<file path="src/rtl/register_file_sb_pkg.sv">
// Shared constants and types for the scoreboarded register file.
// Build option: define REGFILE_BYPASS_EN for same-cycle write-to-read forwarding.
package regfile_pkg;

  localparam int unsigned XLEN_DEFAULT     = 64;
  localparam int unsigned NUM_REGS_DEFAULT = 32;
  localparam int unsigned ZERO_REG         = 0;

  typedef logic [XLEN_DEFAULT-1:0]              xlen_t;
  typedef logic [$clog2(NUM_REGS_DEFAULT)-1:0]  reg_idx_t;

endpackage

</file>
<file path="src/rtl/register_file_sb_if.sv">
// Decode/write-back bus of the scoreboarded register file.
// master = pipeline side (decode + write-back), slave = register file.
interface register_file_sb_if
  import regfile_pkg::*;
#(
  parameter int unsigned XLEN     = XLEN_DEFAULT,
  parameter int unsigned NUM_REGS = NUM_REGS_DEFAULT,
  parameter int unsigned NUM_READ = 2
);
  localparam int unsigned AW = $clog2(NUM_REGS);

  logic [NUM_READ*AW-1:0]   rs_addr;
  logic [NUM_READ*XLEN-1:0] rs_data;
  logic [NUM_READ-1:0]      rs_busy;
  logic                     reg_write;
  logic [AW-1:0]            Rd;
  logic [XLEN-1:0]          write_data;
  logic                     alloc_valid;
  logic [AW-1:0]            alloc_rd;
  logic                     alloc_ready;
  logic                     flush;
  logic [AW:0]              busy_count;

  modport master (
    output rs_addr, reg_write, Rd, write_data, alloc_valid, alloc_rd, flush,
    input  rs_data, rs_busy, alloc_ready, busy_count
  );

  modport slave (
    input  rs_addr, reg_write, Rd, write_data, alloc_valid, alloc_rd, flush,
    output rs_data, rs_busy, alloc_ready, busy_count
  );

endinterface

</file>
<file path="src/rtl/register_file_sb_scoreboard.sv">
// Busy-bit scoreboard: decode allocates destinations, write-back releases them,
// flush squashes all pending writers. busy_count tracks the popcount as a register.
module regfile_scoreboard
  import regfile_pkg::*;
#(
  parameter int unsigned NUM_REGS = NUM_REGS_DEFAULT
) (
  input  logic                        clk,
  input  logic                        rst,
  input  logic                        reg_write,
  input  logic [$clog2(NUM_REGS)-1:0] rd,
  input  logic                        alloc_valid,
  input  logic [$clog2(NUM_REGS)-1:0] alloc_rd,
  input  logic                        flush,
  output logic [NUM_REGS-1:0]         busy,
  output logic                        alloc_ready,
  output logic [$clog2(NUM_REGS):0]   busy_count
);
  localparam int unsigned AW = $clog2(NUM_REGS);

  logic [NUM_REGS-1:0] busy_n;
  logic [AW:0]         count_n;
  logic                release_hit;
  logic                alloc_take;

  assign release_hit = reg_write && (rd != AW'(ZERO_REG));
  assign alloc_ready = !busy[alloc_rd] || (reg_write && (rd == alloc_rd)) ||
                       (alloc_rd == AW'(ZERO_REG));
  assign alloc_take  = alloc_valid && alloc_ready && !flush &&
                       (alloc_rd != AW'(ZERO_REG));

  // Release is applied before allocation so a same-cycle release+alloc ends busy.
  always_comb begin
    busy_n = busy;
    if (release_hit)
      busy_n[rd] = 1'b0;
    if (flush)
      busy_n = '0;
    else if (alloc_take)
      busy_n[alloc_rd] = 1'b1;
    busy_n[0] = 1'b0;
  end

  always_comb begin
    count_n = '0;
    for (int unsigned i = 0; i < NUM_REGS; i++)
      if (busy_n[i])
        count_n = count_n + {{AW{1'b0}}, 1'b1};
  end

  always_ff @(posedge clk or negedge rst) begin
    if (!rst) begin
      busy       <= '0;
      busy_count <= '0;
    end else begin
      busy       <= busy_n;
      busy_count <= count_n;
    end
  end

endmodule

</file>
<file path="src/rtl/register_file_sb.sv">
// Parametrised register file with NUM_READ combinational read ports, one write-back
// port, x0 hard-wired to zero and a busy-bit scoreboard. Option: REGFILE_BYPASS_EN.
module register_file_sb
  import regfile_pkg::*;
#(
  parameter int unsigned XLEN     = XLEN_DEFAULT,
  parameter int unsigned NUM_REGS = NUM_REGS_DEFAULT,
  parameter int unsigned NUM_READ = 2
) (
  input logic               clk,
  input logic               rst,
  register_file_sb_if.slave bus
);
  localparam int unsigned AW = $clog2(NUM_REGS);

  logic [XLEN-1:0]     regs [NUM_REGS];
  logic [NUM_REGS-1:0] busy;
  logic                wr_en;

  assign wr_en = bus.reg_write && (bus.Rd != AW'(ZERO_REG));

  always_ff @(posedge clk or negedge rst) begin
    if (!rst) begin
      for (int unsigned i = 0; i < NUM_REGS; i++)
        regs[i] <= '0;
    end else if (wr_en) begin
      regs[bus.Rd] <= bus.write_data;
    end
  end

  regfile_scoreboard #(
    .NUM_REGS(NUM_REGS)
  ) u_scoreboard (
    .clk        (clk),
    .rst        (rst),
    .reg_write  (bus.reg_write),
    .rd         (bus.Rd),
    .alloc_valid(bus.alloc_valid),
    .alloc_rd   (bus.alloc_rd),
    .flush      (bus.flush),
    .busy       (busy),
    .alloc_ready(bus.alloc_ready),
    .busy_count (bus.busy_count)
  );

  // x0 is never written and its busy bit is never set, so a plain index reads zero.
  always_comb begin
    bus.rs_data = '0;
    bus.rs_busy = '0;
    for (int unsigned i = 0; i < NUM_READ; i++) begin
      bus.rs_data[i*XLEN +: XLEN] = regs[bus.rs_addr[i*AW +: AW]];
      bus.rs_busy[i]              = busy[bus.rs_addr[i*AW +: AW]];
`ifdef REGFILE_BYPASS_EN
      if (wr_en && (bus.rs_addr[i*AW +: AW] == bus.Rd)) begin
        bus.rs_data[i*XLEN +: XLEN] = bus.write_data;
        bus.rs_busy[i]              = 1'b0;
      end
`endif
    end
  end

endmodule

</file>
<file path="src/flat_wrapper.sv">
// flat-port wrapper written by rule: the top's interface ports become plain ports
module register_file_sb_flat import regfile_pkg::*;
#(
  parameter int unsigned XLEN     = XLEN_DEFAULT,
  parameter int unsigned NUM_REGS = NUM_REGS_DEFAULT,
  parameter int unsigned NUM_READ = 2
)
  (clk, rst, bus_rs_addr, bus_reg_write, bus_Rd, bus_write_data, bus_alloc_valid, bus_alloc_rd, bus_flush, bus_rs_data, bus_rs_busy, bus_alloc_ready, bus_busy_count);
  register_file_sb_if #(.XLEN(XLEN), .NUM_REGS(NUM_REGS), .NUM_READ(NUM_READ)) bus_i ();
  input logic clk;
  input logic rst;
  input wire logic [$bits(bus_i.rs_addr)-1:0] bus_rs_addr;
  input wire logic [$bits(bus_i.reg_write)-1:0] bus_reg_write;
  input wire logic [$bits(bus_i.Rd)-1:0] bus_Rd;
  input wire logic [$bits(bus_i.write_data)-1:0] bus_write_data;
  input wire logic [$bits(bus_i.alloc_valid)-1:0] bus_alloc_valid;
  input wire logic [$bits(bus_i.alloc_rd)-1:0] bus_alloc_rd;
  input wire logic [$bits(bus_i.flush)-1:0] bus_flush;
  output wire logic [$bits(bus_i.rs_data)-1:0] bus_rs_data;
  output wire logic [$bits(bus_i.rs_busy)-1:0] bus_rs_busy;
  output wire logic [$bits(bus_i.alloc_ready)-1:0] bus_alloc_ready;
  output wire logic [$bits(bus_i.busy_count)-1:0] bus_busy_count;
  assign bus_i.rs_addr = bus_rs_addr;
  assign bus_i.reg_write = bus_reg_write;
  assign bus_i.Rd = bus_Rd;
  assign bus_i.write_data = bus_write_data;
  assign bus_i.alloc_valid = bus_alloc_valid;
  assign bus_i.alloc_rd = bus_alloc_rd;
  assign bus_i.flush = bus_flush;
  assign bus_rs_data = bus_i.rs_data;
  assign bus_rs_busy = bus_i.rs_busy;
  assign bus_alloc_ready = bus_i.alloc_ready;
  assign bus_busy_count = bus_i.busy_count;
  register_file_sb #(.XLEN(XLEN), .NUM_REGS(NUM_REGS), .NUM_READ(NUM_READ)) u_core (.clk(clk), .rst(rst), .bus(bus_i));
endmodule
</file>
<file path="config.mk">
export PLATFORM = asap7
export DESIGN_NAME = register_file_sb_flat
export DESIGN_NICKNAME = d
export VERILOG_FILES = /design/src/rtl/register_file_sb_pkg.sv /design/src/rtl/register_file_sb_if.sv /design/src/rtl/register_file_sb_scoreboard.sv /design/src/rtl/register_file_sb.sv /design/src/flat_wrapper.sv
export SDC_FILE = /design/constraint.sdc
export NUM_CORES = 2
export LEC_CHECK = 0
export BUFFER_PORTS_ARGS = -buffer_cell BUFx4_ASAP7_75t_R
export CORE_MARGIN = 1
export CORE_UTILIZATION = 50
export CORNER = TC
export CTS_CLUSTER_SIZE = 10
export DETAILED_ROUTE_END_ITERATION = 10
export PLACE_DENSITY = 0.74
export RECOVER_POWER = 50
export SYNTH_ARGS = -nofsm -noshare
export SYNTH_HDL_FRONTEND = slang
export SYNTH_SLANG_ARGS = --single-unit
</file>
<file path="constraint.sdc">
# times in ps, capacitances in fF
create_clock -name clk -period 3930 [get_ports clk]
set_input_delay 393 -clock clk [delete_from_list [all_inputs] [get_ports clk]]
set_output_delay 393 -clock clk [all_outputs]
set_load 5 [all_outputs]
</file>
; ---- After elaboration in Yosys (flattened, before gate mapping)
; Cells that the tools add are included.
[word_totals]
in_bits = 89
out_inout_bits = 137
word_cells = 149
regBits = 2085
[op_classes]
mux = 53
n_addsub = 30
magnitude_cmp = 10
bitwise_logic = 6
n_reduce_logical = 15
n_eq_ne = 1
[op_table]
columns = op, count
row1 = bitwise mux 2048 bit, 1
row2 = binary-select mux 64 bit (select 5 bit), 2
row3 = demux 64 bit (select 5 bit), 1
row4 = 2-to-1 mux 64 bit, 5
row5 = "adder 6 x 1 -> 6 bit, second input constant", 30
row6 = 2-to-1 mux 6 bit, 30
row7 = 2-to-1 mux 32 bit, 3
row8 = bitwise AND 32 bit, 1
row9 = NOT 32 bit, 1
row10 = OR 32 bit, 1
row11 = "less-than comparator 5 x 6 -> 1 bit, second input constant", 4
row12 = "greater-or-equal comparator 6 bit, second input constant", 3
row13 = NOT 5 -> 6 bit, 3
row14 = binary-select mux 1 bit (select 5 bit), 3
row15 = demux 1 bit (select 5 bit), 2
row16 = "greater-or-equal comparator 5 x 1 -> 1 bit, second input constant", 2
row17 = nonzero test 5 bit, 2
row18 = logical AND 1 bit, 8
row19 = "less-than comparator 6 x 1 -> 1 bit, second input constant", 1
row20 = 2-to-1 mux 1 bit, 6
row21 = equality test 5 bit, 1
row22 = zero test 5 bit, 1
row23 = zero test 1 bit, 2
row24 = logical OR 1 bit, 2

; ---- Longest topological paths before layout
[depth]
word_depth = 71
ltp_mapped = 48
mapped_depth_nobuf = 43

; ---- Cells and area by module
; Synthesis repeated with hierarchy kept, for this count alone.
[unflattened]
cells_unflattened = 14368
area_unflattened_um2 = 1897.806
[by_module_without_submodules]
columns = module, area_each_um2, instances, seq_area_each_um2, cells_each
row1 = register_file_sb, 1835.928, 1, 752.095, 13843
row2 = regfile_scoreboard, 61.878, 1, 13.647, 525

; ---- Worst setup path after synthesis
; No wires, ideal clock.
[synth_timing]
path_kind = input -> register
start = input port bus_alloc_rd[1]
end = register u_core.u_scoreboard.busy_count[3]
setup_slack_ps = 1824.4
stages = 48
arrival_time_ps = 2079.8
setup_time_ps = 25.7
required_ps = 3904.3
cell_sequence = BUFx6f BUFx12f NAND2x1 OA211x2 OA21x2 OR5x1 OA21x2 BUFx6f OR3x1 OR2x2 BUFx6f OAI22x1 AND2x2 AND2x2 AO21x1 XNOR2x2 FAx1 INVx1 [... 12 more ...] XNOR2x2 FAx1 INVx1 FAx1 XNOR2x2 AO21x1 AO21x1 AO21x1 NAND2x1 OR2x2 FAx1 XNOR2x2 NOR2x1 XNOR2x2 XNOR2x2 XNOR2x1 XNOR2x2 XNOR2x1
[synth_via]
elab_chain_len = 71
word_cells_on_any_way = 81
[synth_rtl]
columns = item, line_no
row1 = "start, declared", flat_wrapper.sv:17  ; input wire logic [$bits(bus_i.alloc_rd)-1:0] bus_alloc_rd;
row2 = "parallel branches: the longest is 8 deep, another holds less-than comparator 5 x 6 -> 1 bit", --
row3 = 2-to-1 mux 32 bit (*), register_file_sb_scoreboard.sv:39  ; else if (alloc_take)
row4 = 2-to-1 mux 32 bit (*), register_file_sb_scoreboard.sv:37  ; if (flush)
row5 = via u_core.u_scoreboard.busy_n[1], register_file_sb_scoreboard.sv:21  ; logic [NUM_REGS-1:0] busy_n;
row6 = 2-to-1 mux 1 bit (*), register_file_sb_scoreboard.sv:47  ; if (busy_n[i])
row7 = adder 6 x 1 -> 6 bit, register_file_sb_scoreboard.sv:48  ; count_n = count_n + {{AW{1'b0}}, 1'b1};
row8 = 2-to-1 mux 6 bit (*), register_file_sb_scoreboard.sv:47
row9 = adder 6 x 1 -> 6 bit, register_file_sb_scoreboard.sv:48
row10 = [... 50 more ...], --
row11 = 2-to-1 mux 6 bit (*), register_file_sb_scoreboard.sv:47
row12 = adder 6 x 1 -> 6 bit, register_file_sb_scoreboard.sv:48
row13 = 2-to-1 mux 6 bit (*), register_file_sb_scoreboard.sv:47
row14 = adder 6 x 1 -> 6 bit, register_file_sb_scoreboard.sv:48
row15 = 2-to-1 mux 6 bit (*), register_file_sb_scoreboard.sv:47
row16 = adder 6 x 1 -> 6 bit, register_file_sb_scoreboard.sv:48
row17 = 2-to-1 mux 6 bit (*), register_file_sb_scoreboard.sv:47
row18 = via u_core.u_scoreboard.count_n[3], register_file_sb_scoreboard.sv:22  ; logic [AW:0] count_n;
row19 = "end signal, assigned", register_file_sb_scoreboard.sv:57  ; busy_count <= count_n;
row20 = "end, declared", register_file_sb_scoreboard.sv:17  ; output logic [$clog2(NUM_REGS):0] busy_count
; Mark *: on every way through the listed nets, which the timed path passes. The select of a mux whose other input is x is not followed.
; A chain may end at the register's enable or synchronous reset.

; ---- Worst setup path after layout
[layout_timing]
start = input port bus_alloc_rd[1]
end = register u_core.u_scoreboard.busy_count[3]
[layout_via]
word_cells_on_any_way = 81
[layout_rtl]
columns = item, line_no
row1 = "parallel branches: the longest is 8 deep, another holds less-than comparator 5 x 6 -> 1 bit", --
row2 = 2-to-1 mux 32 bit (*), register_file_sb_scoreboard.sv:39
row3 = 2-to-1 mux 32 bit (*), register_file_sb_scoreboard.sv:37
row4 = via u_core.u_scoreboard.busy_n[2], register_file_sb_scoreboard.sv:21
row5 = 2-to-1 mux 6 bit (*), register_file_sb_scoreboard.sv:47
row6 = adder 6 x 1 -> 6 bit, register_file_sb_scoreboard.sv:48
row7 = 2-to-1 mux 6 bit (*), register_file_sb_scoreboard.sv:47
row8 = adder 6 x 1 -> 6 bit, register_file_sb_scoreboard.sv:48
row9 = [... 48 more ...], --
row10 = 2-to-1 mux 6 bit (*), register_file_sb_scoreboard.sv:47
row11 = adder 6 x 1 -> 6 bit, register_file_sb_scoreboard.sv:48
row12 = 2-to-1 mux 6 bit (*), register_file_sb_scoreboard.sv:47
row13 = adder 6 x 1 -> 6 bit, register_file_sb_scoreboard.sv:48
row14 = 2-to-1 mux 6 bit (*), register_file_sb_scoreboard.sv:47
row15 = adder 6 x 1 -> 6 bit, register_file_sb_scoreboard.sv:48
row16 = 2-to-1 mux 6 bit (*), register_file_sb_scoreboard.sv:47
row17 = via u_core.u_scoreboard.count_n[3], register_file_sb_scoreboard.sv:22
; Marks and branches as above.

==> run summary <==
The tools report the total negative slack for setup checks as 0 ps. The area fraction in compound gates after synthesis is 0.2811, and the data arrival time of the critical path is 2319 ps. TritonCTS built the clock tree. The floorplan die height is 63.73 um. At the worst endpoint, the required time is 4035 ps.

The area share of the leading cell type in the synthesized netlist works out to 0.4020. The tools report the initial cell density of the core as 0.5018. The tools report the I/O pin count as 226.

The kind of critical path was primary input to flip-flop. The tools report the CTS root buffer as BUFx16f_ASAP7_75t_R. After clock tree synthesis, the clock-pin slew on the worst setup and hold paths is 12 ps.

In this design, the critical path's most frequently occurring cell is XNOR2x2_ASAP7_75t_R. In this run the critical register-to-register path is launched from u_core.u_scoreboard.busy[27]. Dividing the detail-routed via count by the number of cells gives 8.769. The final reports fail on capacitance limit, slew limit. The run finished, with violations left. Measured in cells, the most critical reg-to-reg path has a length of 42. The clock arrives with 14.41 ps of skew. The congestion estimate from routability-driven global placement came to 0.5902.

The run gives 73.05 ps as the worst hold slack across all endpoints. The worst hold path was traced through 2 stages. After global routing the overflow that remains totals 0. In this run the remaining antenna-violating nets after routing total 0. The routed design has 53,790 um of wire. Summing internal, switching and leakage power gives 2.388 mW.

The first global-routing pass estimated 77,590 um of wire. The total core area came out at 3796 um2. In the post-synthesis netlist, the cell with the most instances is AO21x1_ASAP7_75t_R.

The routed length on M4 came out at 9830 um. Relative to the synthesized area, the layout overhead comes to 7.754%. The slew of the pin with the lowest slew margin was 638.3 ps. In this run the worst setup path begins at bus_alloc_rd[1]. The fraction of the mapped netlist area in simple logic gates is 0.2341. The total cell area at the placement stage is 1953 um2, and the maximum cell stage delay along the critical path is 132 ps.

The count of final hold-check violations is 0, and the area share of xor/xnor cells in the synthesized design is 0.005090. Kind of start point of the critical path: a primary input. The highest routing layer actually used is M6. The worst path in the final design needs a cycle of 2214 ps, including I/O delays and setup.

The number of buffers inserted for hold repair after clock tree synthesis is 0, and the post-synthesis area per instance is 0.1273 um2. Sort of element at the end of the critical path: a flip-flop. Entering global routing, the biggest net connects 184 pins. After legalization and detailed placement, the total HPWL measured 30,040 um.

Clock latency on the worst-skew pair, taken at its later pin, is 136 ps. The share of the cycle needed by the critical path after routing is 0.5633. The commonest cells after synthesis are 3,754 x AO21x1_ASAP7_75t_R, 2,191 x NOR2x1_ASAP7_75t_R, 2,020 x DFFASRHQNx1_ASAP7_75t_R. For the synthesized instance count, the log shows 14,969. The average wire per cell in the routed design was 3.192 um; the number of flip-flops and latches in the synthesized netlist was 2,020. The repair_antennas step left the layout with diodes totalling 0.

The H-tree was split into 4 levels. No sink is reached through more buffers than the 4 on the longest clock path. The min-delay analysis places its worst path in the category flip-flop to flip-flop. The number of global-route vias before repair was 126,132; the total number of nets in the final design was 16,262. The full die area is 4061 um2.

After synthesis, the largest family of logic cells by area is compound AO/OA/AOI/OAI gates. Clock tree synthesis inserted a total of 224 buffers. The run gives -0.9947 as the worst slew margin relative to its limit. In the final routing, the length of wire on M2 measures 16,610 um.

Timing would allow up to 451.7 MHz. Detailed-router iteration count before antenna repair: 5. After floorplanning, the core was divided into 228 placement rows. Fraction of layout instances using a drive strength above 1: 0.1954. The logs give 0.4020 for the share of the yosys chip area belonging to registers and 1905 um2 for the synthesized area. Wire segments on M3 add up to 26,040 um in the final route. The tools report the static leakage as 1384 nW. In this run the most critical hold path is launched from u_core.regs[1071].

Power spread over the standard cell area amounts to 1163 nW/um2. The global-route usage over all layers came out at 0.1535. The run gives 1,666 as the total count of max-transition violations in the final report. The largest individual stage delay along the critical path comes from the cell FAx1_ASAP7_75t_R. The distinct cell type count after synthesis is 44. During placement, the flow inserted port buffers numbering 224. Measured along the x axis, the die boundary spans 63.73 um.

For the DRC violation count after routing, the log shows 0. The tools report the number of maximum-capacitance violations as 2. The tools report the worst voltage drop across the vdd grid as 0.6015 mV.

The tools report the number of clock sinks as 2,020. Setup violations remaining at the end of the flow were counted as 0. Yosys attributes the largest share of cell area to DFFASRHQNx1_ASAP7_75t_R 40%, AO21x1_ASAP7_75t_R 17%, NOR2x1_ASAP7_75t_R 10%. The routed layout has 147,800 vias. Buffers added to address setup during post-CTS repair amount to 0.

Along the worst path, the maximum fanout reaches 42. For the count of yosys warnings during synthesis, the log shows 1. The largest total area in the synthesized netlist belongs to DFFASRHQNx1_ASAP7_75t_R. The fraction of the mapped netlist area in adder cells is 0.002158. For the utilization of the core after routing, the log shows 0.5407. For this block, the initial DRC count from the detailed router was 4,249. The post-synthesis async set-or-reset flop share is 1.000. The most used flip-flop cell after synthesis is DFFASRHQNx1_ASAP7_75t_R. Setup repair after global routing left no endpoint under its margin. With fillers left out, the area of the finished cells amounts to 2053 um2. In this run, post-CTS repair resized a total of 0 instances.
cell families after synthesis:
group                      after synthesis
xor gates and xnor gates                60
and+or+nand+nor                       5078
buffers and inverters                 2254
AOI/OAI and AO/OA                     5532
other                                    2
DFF                                   2020
adders and majority gates               23
where the power goes:
group	internal (mW)	switching, mW	total, mW
combinational	0.372	0.297	0.671
clock	0.566	0.257	0.823
sequential	0.751	0.143	0.894
cell usage in the layout (no fill, tap or decap), types with 74 or more instances in the layout:
cell type | netlist | routed
AO21x1_ASAP7_75t_R | 3754 | 3754
NOR2x1_ASAP7_75t_R | 2191 | 2191
DFFASRHQNx1_ASAP7_75t_R | 2020 | 2020
TIEHIx1_ASAP7_75t_R | 1 | 2020
NAND2x1_ASAP7_75t_R | 1097 | 1097
OA211x2_ASAP7_75t_R | 1055 | 1055
AND2x2_ASAP7_75t_R | 939 | 939
INVx1_ASAP7_75t_R | 727 | 717
OR3x1_ASAP7_75t_R | 557 | 557
OA21x2_ASAP7_75t_R | 349 | 349
AND3x1_ASAP7_75t_R | 222 | 222
BUFx24_ASAP7_75t_R | 0 | 218
BUFx4_ASAP7_75t_R | 2 | 212
OAI21x1_ASAP7_75t_R | 140 | 140
AO221x1_ASAP7_75t_R | 132 | 132
BUFx3_ASAP7_75t_R | 4 | 123
AOI21x1_ASAP7_75t_R | 74 | 74
worst paths after layout:
| check | endpoint | slack, ps |
|---|---|---|
| max | u_core.u_scoreboard.busy_count[3] | 1716 |
| max reg2reg | u_core.u_scoreboard.busy_count[3] | 2001 |
| min | u_core.regs[1071] | 73 |
| min reg2reg | u_core.regs[1071] | 73 |
| max in group asynchronous | u_core.regs[685] | 2882 |
| min in group asynchronous | u_core.regs[28] | 324 |
per-layer routing:
layer  vias to the layer above  global-route usage
M2                       81901              0.3670
M4                        1061             0.04819
M7                           -          0.00005411
M1                       50733                   -
M6                           0                   0
M3                       14091              0.3139
M5                          14             0.02335
per-stage QoR:
step,instances,setup slack [ps]
CTS,16848,1799
global route,16854,1673
finish,16854,1716
global placement,16610,1652
detailed placement,16612,1646
floorplan,16988,1824
cell type report:
| cell class | count | area [um2] |
|---|---|---|
| Tie cell | 2021 | 88.40 |
| Inverter | 730 | 32.38 |
| Multi-Input combinational cell | 10693 | 995.3 |
| Tap cell | 686 | 20.00 |
| Fill cell | 19134 | 1744 |
| Sequential cell | 2020 | 765.7 |
| Clock buffer | 229 | 97.92 |
| Timing Repair Buffer | 468 | 50.94 |
| Clock inverter | 7 | 2.012 |
flip-flops by register name, summed over array words and instances, names as in the netlist:
register / flops
u_core.regs: 1984
u_core.u_scoreboard.busy_count: 5
u_core.u_scoreboard.busy: 31
critical path, delay by kind of cell:
kind | cells | cell delay (ps)
XOR/XNOR | 12 | 479
adder cells (fa/ha/maj) | 9 | 670
AO/OA/AOI/OAI | 7 | 234
AND/OR/NAND/NOR | 10 | 361
buffers and inverters | 5 | 160
Note: power is estimated with default switching activity, not from simulation.
